File: src/rtl/dlx_pipe_pkg.sv
// rtl/dlx_pipe_pkg.sv - shared MEM/WB pipeline definitions
// Purpose: MEM/WB bundle field positions (bit 0 is the MSB of the bundle),
//          load-size codes and write-back state encoding. Imported by both
//          the MEM/WB register and the write-back stage.
// Ports:   none (package).
package dlx_pipe_pkg;

  localparam int BUNDLE_WIDTH   = 179;

  // Start bit of each field; each field runs toward higher bit numbers.
  localparam int NEXTPC_POS     = 0;    // 32 bits
  localparam int DESTREG_POS    = 32;   // 5 bits
  localparam int ALURESULT_POS  = 37;   // 32 bits
  localparam int DATAOUT_POS    = 69;   // 32 bits
  localparam int PCTOREG_POS    = 101;
  localparam int REGWRITE_POS   = 102;
  localparam int MEMTOREG_POS   = 103;
  localparam int LOADSIGN_POS   = 104;
  localparam int DSIZE_POS      = 105;  // 2 bits
  localparam int TRAP_POS       = 107;
  localparam int FDESTREG_POS   = 108;  // 5 bits
  localparam int FBUSW_POS      = 113;  // 64 bits
  localparam int FPREGWRITE_POS = 177;
  localparam int MUL_POS        = 178;

  // Load sizes; any code with the upper bit set is a word load.
  localparam logic [1:0] DSIZE_BYTE = 2'b00;
  localparam logic [1:0] DSIZE_HALF = 2'b01;

  // Write-back state machine encoding.
  localparam logic [1:0] STATE_RUN    = 2'd0;
  localparam logic [1:0] STATE_TRAP   = 2'd1;
  localparam logic [1:0] STATE_HALTED = 2'd2;

endpackage

File: src/rtl/load_align.sv
// rtl/load_align.sv - big-endian load lane selection and extension
// Purpose: picks the byte/half/word addressed by a load out of the memory
//          word and sign- or zero-extends it to 32 bits. Combinational.
// Ports:   dataOut  [0:31] memory word, lane k at bits [8k:8k+7]
//          offset   [0:1]  address low bits
//          dSize    [0:1]  00 byte, 01 half, 1x word
//          loadSign        1 = sign-extend byte/half
//          loadWord [0:31] aligned, extended result
module load_align
  import dlx_pipe_pkg::*;
(
  input  logic [0:31] dataOut,
  input  logic [0:1]  offset,
  input  logic [0:1]  dSize,
  input  logic        loadSign,
  output logic [0:31] loadWord
);

  logic [0:7]  byteVal;
  logic [0:15] halfVal;

  always_comb begin
    byteVal = 8'h00;
    case (offset)
      2'd0:    byteVal = dataOut[0:7];
      2'd1:    byteVal = dataOut[8:15];
      2'd2:    byteVal = dataOut[16:23];
      default: byteVal = dataOut[24:31];
    endcase
    // Half loads ignore offset[1]; offset[0] picks the upper or lower half.
    halfVal = offset[0] ? dataOut[16:31] : dataOut[0:15];

    loadWord = dataOut;
    if (dSize == DSIZE_BYTE) begin
      loadWord = {{24{loadSign & byteVal[0]}}, byteVal};
    end else if (dSize == DSIZE_HALF) begin
      loadWord = {{16{loadSign & halfVal[0]}}, halfVal};
    end
  end

endmodule

File: src/rtl/wb_stage.sv
// rtl/wb_stage.sv - DLX write-back stage
// Purpose: accepts one MEM/WB bundle per unstalled cycle, issues integer and
//          FP register-file writes one clock later, counts retired and
//          multiply instructions, and halts after a trap.
// Ports:   clk, reset (sync, active-high), in [0:WIDTH-1] MEM/WB bundle,
//          stall; rf_we/rf_waddr/rf_wdata integer write port;
//          fp_we/fp_waddr/fp_wdata FP write port; halt; retired [0:31];
//          mul_retired [0:15] (saturating).
module wb_stage
  import dlx_pipe_pkg::*;
#(
  parameter int WIDTH = BUNDLE_WIDTH
) (
  input  logic             clk,
  input  logic             reset,
  input  logic [0:WIDTH-1] in,
  input  logic             stall,
  output logic             rf_we,
  output logic [0:4]       rf_waddr,
  output logic [0:31]      rf_wdata,
  output logic             fp_we,
  output logic [0:4]       fp_waddr,
  output logic [0:63]      fp_wdata,
  output logic             halt,
  output logic [0:31]      retired,
  output logic [0:15]      mul_retired
);

  logic [0:31] nextPc;
  logic [0:4]  destReg;
  logic [0:31] aluResult;
  logic [0:31] dataOut;
  logic        pcToReg, regWrite, memToReg, loadSign, trap, fpRegWrite, mul;
  logic [0:1]  dSize;
  logic [0:4]  fDestReg;
  logic [0:63] fbusW;

  assign nextPc     = in[NEXTPC_POS +: 32];
  assign destReg    = in[DESTREG_POS +: 5];
  assign aluResult  = in[ALURESULT_POS +: 32];
  assign dataOut    = in[DATAOUT_POS +: 32];
  assign pcToReg    = in[PCTOREG_POS];
  assign regWrite   = in[REGWRITE_POS];
  assign memToReg   = in[MEMTOREG_POS];
  assign loadSign   = in[LOADSIGN_POS];
  assign dSize      = in[DSIZE_POS +: 2];
  assign trap       = in[TRAP_POS];
  assign fDestReg   = in[FDESTREG_POS +: 5];
  assign fbusW      = in[FBUSW_POS +: 64];
  assign fpRegWrite = in[FPREGWRITE_POS];
  assign mul        = in[MUL_POS];

  logic [0:31] loadWord;
  logic [0:31] intResult;
  logic [1:0]  state;
  logic        accept;
  logic        intWrite;
  logic        fpWrite;

  load_align u_load_align (
    .dataOut  (dataOut),
    .offset   (aluResult[30:31]),
    .dSize    (dSize),
    .loadSign (loadSign),
    .loadWord (loadWord)
  );

  assign intResult = pcToReg  ? nextPc :
                     memToReg ? loadWord : aluResult;

  // Only RUN accepts; bundles seen in TRAP or HALTED are dropped.
  assign accept   = !stall && (state == STATE_RUN);
  assign intWrite = accept && regWrite && (destReg != 5'd0);
  assign fpWrite  = accept && fpRegWrite;
  assign halt     = (state == STATE_HALTED);

  always_ff @(posedge clk) begin
    if (reset) begin
      state       <= STATE_RUN;
      rf_we       <= 1'b0;
      rf_waddr    <= '0;
      rf_wdata    <= '0;
      fp_we       <= 1'b0;
      fp_waddr    <= '0;
      fp_wdata    <= '0;
      retired     <= '0;
      mul_retired <= '0;
    end else begin
      case (state)
        STATE_RUN:    if (accept && trap) state <= STATE_TRAP;
        STATE_TRAP:   state <= STATE_HALTED;
        STATE_HALTED: state <= STATE_HALTED;
        default:      state <= STATE_RUN;
      endcase

      rf_we <= intWrite;
      fp_we <= fpWrite;
      // Address/data hold their last written values when no write issues.
      if (intWrite) begin
        rf_waddr <= destReg;
        rf_wdata <= intResult;
      end
      if (fpWrite) begin
        fp_waddr <= fDestReg;
        fp_wdata <= fbusW;
      end

      if (accept && (regWrite || fpRegWrite || trap)) begin
        retired <= retired + 32'd1;
      end
      if (accept && mul && (mul_retired != 16'hFFFF)) begin
        mul_retired <= mul_retired + 16'd1;
      end
    end
  end

endmodule

File: config.mk
export PLATFORM = ihp-sg13g2
export DESIGN_NAME = wb_stage
export DESIGN_NICKNAME = d
export VERILOG_FILES = /design/src/rtl/dlx_pipe_pkg.sv /design/src/rtl/load_align.sv /design/src/rtl/wb_stage.sv
export SDC_FILE = /design/constraint.sdc
export NUM_CORES = 1
export LEC_CHECK = 0
export CAP_MARGIN = 20
export CORE_ASPECT_RATIO = 2
export CORE_MARGIN = 20
export CORE_UTILIZATION = 63
export CTS_CLUSTER_DIAMETER = 60
export DETAILED_ROUTE_END_ITERATION = 7
export DONT_BUFFER_PORTS = 1
export PLACE_DENSITY = 0.82
export SYNTH_ARGS = -nofsm -noshare
export SYNTH_HDL_FRONTEND = slang
export SYNTH_SLANG_ARGS = --single-unit
File: constraint.sdc
create_clock -name clk -period 1.5 [get_ports clk]
set_clock_uncertainty 0.05 [all_clocks]
set_input_delay 0.3 -clock clk [delete_from_list [all_inputs] [get_ports clk]]
set_output_delay 0.3 -clock clk [all_outputs]
set_load 0.03 [all_outputs]
**Yosys cells after proc, flatten, opt, wreduce, memory -nomap -nowiden**

Index checks and enable logic that the tools add are counted.

- Register bits after elaboration: 158
- Latch bits: 0
- Bits in writable memories: 0
- ROM bits: 0
- Output and inout bits: 157
- Logic and storage cells: 44
- Memories: 0

- Add/subtract/negate cells: 2
- $mul: 0
- Div/mod/pow operators: 0
- Order comparisons: 0
- Equal/unequal tests: 7
- Shift operators: 0
- Muxes and demuxes: 8
- Bitwise operators: 2
- Reductions and logical operators: 16

Operator list:

| operator | count |
|---|---|
| 32-bit two-way mux | 4 |
| 32-bit by 1-bit adder with 32-bit output, second input constant | 1 |
| 8-bit one-hot mux with 3 select lines | 1 |
| 16-bit by 1-bit adder with 16-bit output, second input constant | 1 |
| 16-bit two-way mux | 1 |
| 16-bit != test, second input constant | 1 |
| 1-bit logical AND | 8 |
| 2-bit by 1-bit equality test with 1-bit output, second input constant | 3 |
| 2-bit zero test | 3 |
| 5-bit nonzero test | 1 |
| 2-bit equality test, second input constant | 2 |
| 2-bit one-hot mux with 2 select lines | 1 |
| 1-bit bitwise AND | 2 |
| 1-bit logical OR | 2 |
| 2-bit two-way mux | 1 |
| 2-bit by 1-bit != test with 1-bit output, second input constant | 1 |
| 2-bit OR reduction | 1 |
| 1-bit zero test | 1 |

**Logic depth before layout (Yosys ltp)**

- Depth in word-level cells: 6
- Depth in mapped cells: 8
- Depth with buffers taken out: 5

**Hierarchy**

From an unflattened synthesis, not the netlist that was laid out.

- Cells, all modules: 965
- Area total of the unflattened synthesis: 16364.1 sq um

By module, submodules not included:

| module | instances | cells each | area each (sq um) |
|---|---|---|---|
| wb_stage | 1 | 871 | 14919.8 |
| load_align | 1 | 94 | 1444.3 |

**Worst setup path after synthesis**

No wires, ideal clock.

- Path type: reg2reg
- Start: register retired[18] in the netlist's numbering
- End: register retired[0] in the netlist's numbering
- Setup time: 0.122 ns
- Arrival: 1.239 ns
- Path slack: 0.089 ns
- Cell stages (with the launch flop): 9
- Buffers on the path: 3
- Cells stage by stage: dfrbpq_1 -> and3_1 -> buf_2 -> and3_1 -> buf_2 -> nand4_1 -> buf_2 -> nor3_1 -> mux2_1

- Longest elaborated chain between the ends: 1

RTL lines:

| element | line | text |
|---|---|---|
| start: declaration | wb_stage.sv:25 | `output logic [0:31] retired,` |
| start signal: assignment | wb_stage.sv:109 | `retired <= retired + 32'd1;` |
| 32-bit by 1-bit adder with 32-bit output | wb_stage.sv:109 |  |

No other way between the ends.
A chain may end at the register's enable or synchronous reset.

**Worst setup path in the final report**

- Start: register state[0]
- End: register mul_retired[8] in the netlist's numbering

- Longest elaborated chain between the ends: 4

RTL lines:

| element | line | text |
|---|---|---|
| start: declaration | wb_stage.sv:55 | `logic [1:0] state;` |
| start signal: assignment | wb_stage.sv:79 | `state <= STATE_RUN;` |
| start signal: assignment | wb_stage.sv:90 | `STATE_RUN: if (accept && trap) state <= STATE_TRAP;` |
| start signal: assignment | wb_stage.sv:91 | `STATE_TRAP: state <= STATE_HALTED;` |
| 2-bit zero test | wb_stage.sv:72 | `assign accept = !stall && (state == STATE_RUN);` |
| 1-bit logical AND | wb_stage.sv:72 |  |
| 1-bit logical AND (2 in series) | wb_stage.sv:111 | `if (accept && mul && (mul_retired != 16'hFFFF)) begin` |
| end signal: assignment | wb_stage.sv:112 | `mul_retired <= mul_retired + 16'd1;` |
| end: declaration | wb_stage.sv:26 | `output logic [0:15] mul_retired` |

No other way between the ends.

==> qor.yml <==
die:
  start_util_pct: 64.6
  fp.dieW_um: 150
  rows: 57
  die-height_um: 260
  core_area_um2: 23700
  io_pins: 339
  dieArea_um2: 39100
  taps: 0
synthesis:
  synthTopCellsByArea: "dfrbpq_1 (51%), nand2_1 (8.5%), a21oi_1 (5.5%)"
  synth_ff_type: "dfrbpq_1"
  synth.top_cell.area_share_pct: 50.6
  ys_ff_latch: 158
  avgSynthCellArea_um2: 16.0
  syn_inst: 953
  yosys_warnings: 1
  synth-seq-area-share_pct: 50.6
  yosys.area.top_type: "dfrbpq_1"
  synth_area_um2: 15300
  synth_most_common_cell: "nand2_1"
  synth_cell_types: 33
  synthTopCellsByCount: "nand2_1 (180), dfrbpq_1 (158), a21oi_1 (92)"
detailed_routing:
  drt-initial-drc-count: 719
  via_per_inst: 6.58
  drc: 0
  routedWlPerCell_um: 35.0
  vias: 8342
  dr.pass1.iters: 5
  postRouteAntennaNets: 0
  routed_wl_um: 44400
global_routing:
  busiest_layer: "Metal2"
  antenna_found_initial: 0
  grt_pass1_vias: 7770
  grt_usage_pct: 14.7
  grt_max_degree: 164
  gr-usage-metal2_pct: 37.2
  grt.overflow.total: 0
  grt_pass1_wl_um: 62500
  use_metal4_pct: 2.75
  use_metal3_pct: 20.8
timing:
  hold_viol: 25
  drv_fanout: 1
  hold_ws_ps: -27.9
  rsz0062_at_grt: "true"
  max_freq_mhz: 709
  finalSetupViolations: 0
  worst_slack_ps: 90.2
  slew_viol_final: 0
  maxSlewHeadroom_pct: 84.8
  post-route-min-period_ps: 1410
  layout_worst_path_cycle_share_pct: 94.0
  worstMarginPinSlew_ps: 381
cts:
  clock_path_buffers: 3
  cts_made_buffers: 49
  cts_sinks: 158
  insertion_delay_ps: 370
  cts_tree: "built"
  cts-root-buf: "buf_8"
  clkTransAtPathRegs_ps: 30
  htreeDepth: 5
hold_path:
  worstHoldEndpoint: "retired[8]"
  hold_class: "input pin to register"
  min_from: "reset"
  min_path_cells: 1
flow_run:
  drv_cap: 0
placed_design:
  gp_congestion: 0.712
  io_buffers: 0
  dp_worst_setup_slack_ps: -15.7
  dp_hpwl_um: 30300
pwr:
  leakage_nw: 406
  ir_worst_vdd_mv: 13.7
  power_mw: 11.5
  p_per_area_nw_per_um2: 589
critical_path:
  critPathMaxStageDelay_ps: 190
  worstReg2RegStart: "state[0]"
  setup.worst_path.start_class: "register"
  end_kind: "register"
  required_ps: 1700
  path_cells: "nor3_2 > buf_2 > buf_1 > nand4_1 > buf_2 > a21oi_2 > nand4_1 > mux2_1"
  reg2reg_depth: 8
  path_delay_family: "simple AND/OR/NAND/NOR gates"
  path_class: "register to register"
  critPathMaxFanout: 6
  crit_buf_inv: 3
  arrival_ps: 1610
  rrSetupSlack_ps: 90
  r2r_end: "mul_retired[8]"
  slowest_stage: "dfrbpq_2"
layout:
  area_growth_pct: 27.8
  diodes: 0
  fin_nets: 1449
  drive_above_1_share_pct: 6.24
outcome:
  violations: "negative hold slack, max-fanout violations"
  status: "finished with violations"
==> how the worst max path moves through the flow <==
stage | start | end | depth (start not counted)
2_1_floorplan | retired[18] | retired[0] | 8
3_3_place_gp | stall | rf_wdata[18] | 6
3_5_place_dp | stall | rf_wdata[16] | 6
4_1_cts | state[1] | rf_wdata[22] | 6
5_1_grt | state[0] | mul_retired[8] | 8
6_report | state[0] | mul_retired[8] | 8
==> registers in the layout, summed over array words and instances, names as in the netlist <==
name / cells
rf_we: 1
retired: 32
rf_waddr: 5
fp_waddr: 5
mul_retired: 16
rf_wdata: 32
state: 2
fp_we: 1
fp_wdata: 64
==> layer usage <==
| metal | wire, µm | share of wire [%] | vias to the layer above |
|---|---|---|---|
| Metal2 | 21200 | 48 | 3840 |
| Metal1 | - | - | 3879 |
| Metal3 | 18200 | 41 | 607 |
| Metal4 | 4850 | 11 | 16 |
| Metal5 | 60 | 0.14 | - |
==> worst register-to-register path, stage delays in order (launching register included) <==
cell,delay (ps)
dfrbpq_2,190
nor3_2,150
buf_2,140
buf_1,80
nand4_1,90
buf_2,130
a21oi_2,130
nand4_1,160
mux2_1,160
==> cells by family after synthesis <==
kind of cell / synth area share [%]
compound gates: 13.8
simple gates: 22.2
flops: 50.6
mux: 4.48
xor+xnor: 3.13
other cells: 0.0475
buf+inv: 5.71
==> layout by cell type (no fill, tap or decap), types with 2 or more instances in the layout <==
master / Yosys / routed
mux4_1: 8 / 8
and2_1: 11 / 10
nor4_1: 8 / 8
nand3b_1: 2 / 2
nor2_1: 64 / 64
and4_1: 5 / 5
mux2_1: 21 / 21
buf_2: 20 / 11
buf_4: 2 / 2
o21ai_1: 39 / 39
nand3_1: 24 / 24
a21o_1: 19 / 19
a21oi_1: 92 / 92
and3_1: 8 / 8
nor3_1: 21 / 20
xnor2_1: 16 / 16
or3_1: 5 / 5
tiehi: 1 / 158
a22oi_1: 28 / 28
xor2_1: 17 / 17
buf_16: 0 / 16
nor3_2: 3 / 4
inv_1: 43 / 45
dlygate4sd3_1: 0 / 76
a221oi_1: 25 / 25
buf_1: 59 / 89
dfrbpq_1: 158 / 157
buf_8: 0 / 42
nand4_1: 27 / 27
nand2b_1: 29 / 29
nor2b_1: 14 / 14
nand2_1: 180 / 180
==> stage by stage <==
stage | instance area (µm²) | hold WS, ps | util (%) | std cells | TNS (ps)
4_1_cts | 19300 | 0.188 | 81.4 | 1251 | 0
3_5_place_dp | 16700 | 277 | 70.6 | 1135 | -35.2
5_1_grt | 19500 | 0.673 | 82.5 | 1267 | -10.9
2_1_floorplan | 16400 | 260 | - | 1110 | 0
3_3_place_gp | 16700 | 275 | 70.6 | 1135 | 0
6_report | 19500 | -27.9 | 82.5 | 1267 | 0
==> area by class of cell <==
| type | count | area [µm²] |
|---|---|---|
| tie cells | 158 | 1150 |
| flip-flops and latches | 158 | 7740 |
| inverters | 43 | 234 |
| repair buffers | 187 | 2230 |
| clock inverters | 2 | 10.9 |
| fillers | 868 | 4140 |
| multi-input cells | 670 | 6680 |
| clock buffers | 49 | 1500 |
==> report_power, final <==
| group | internal [mW] | total [mW] | switching, mW |
|---|---|---|---|
| Clock | 3.17 | 4.67 | 1.51 |
| Combinational | 0.335 | 0.692 | 0.356 |
| Sequential | 5.91 | 6.14 | 0.229 |
| Total | 9.41 | 11.5 | 2.09 |
==> timing repair <==
action / in CTS / in global routing
resized for setup: 0 / 6
setup buffers: 0 / 5
endpoints found under the hold margin: 68 / 10
endpoints found under the setup margin: 0 / 50
hold buffers: 65 / 11
Power figures use the tool's default switching activity.
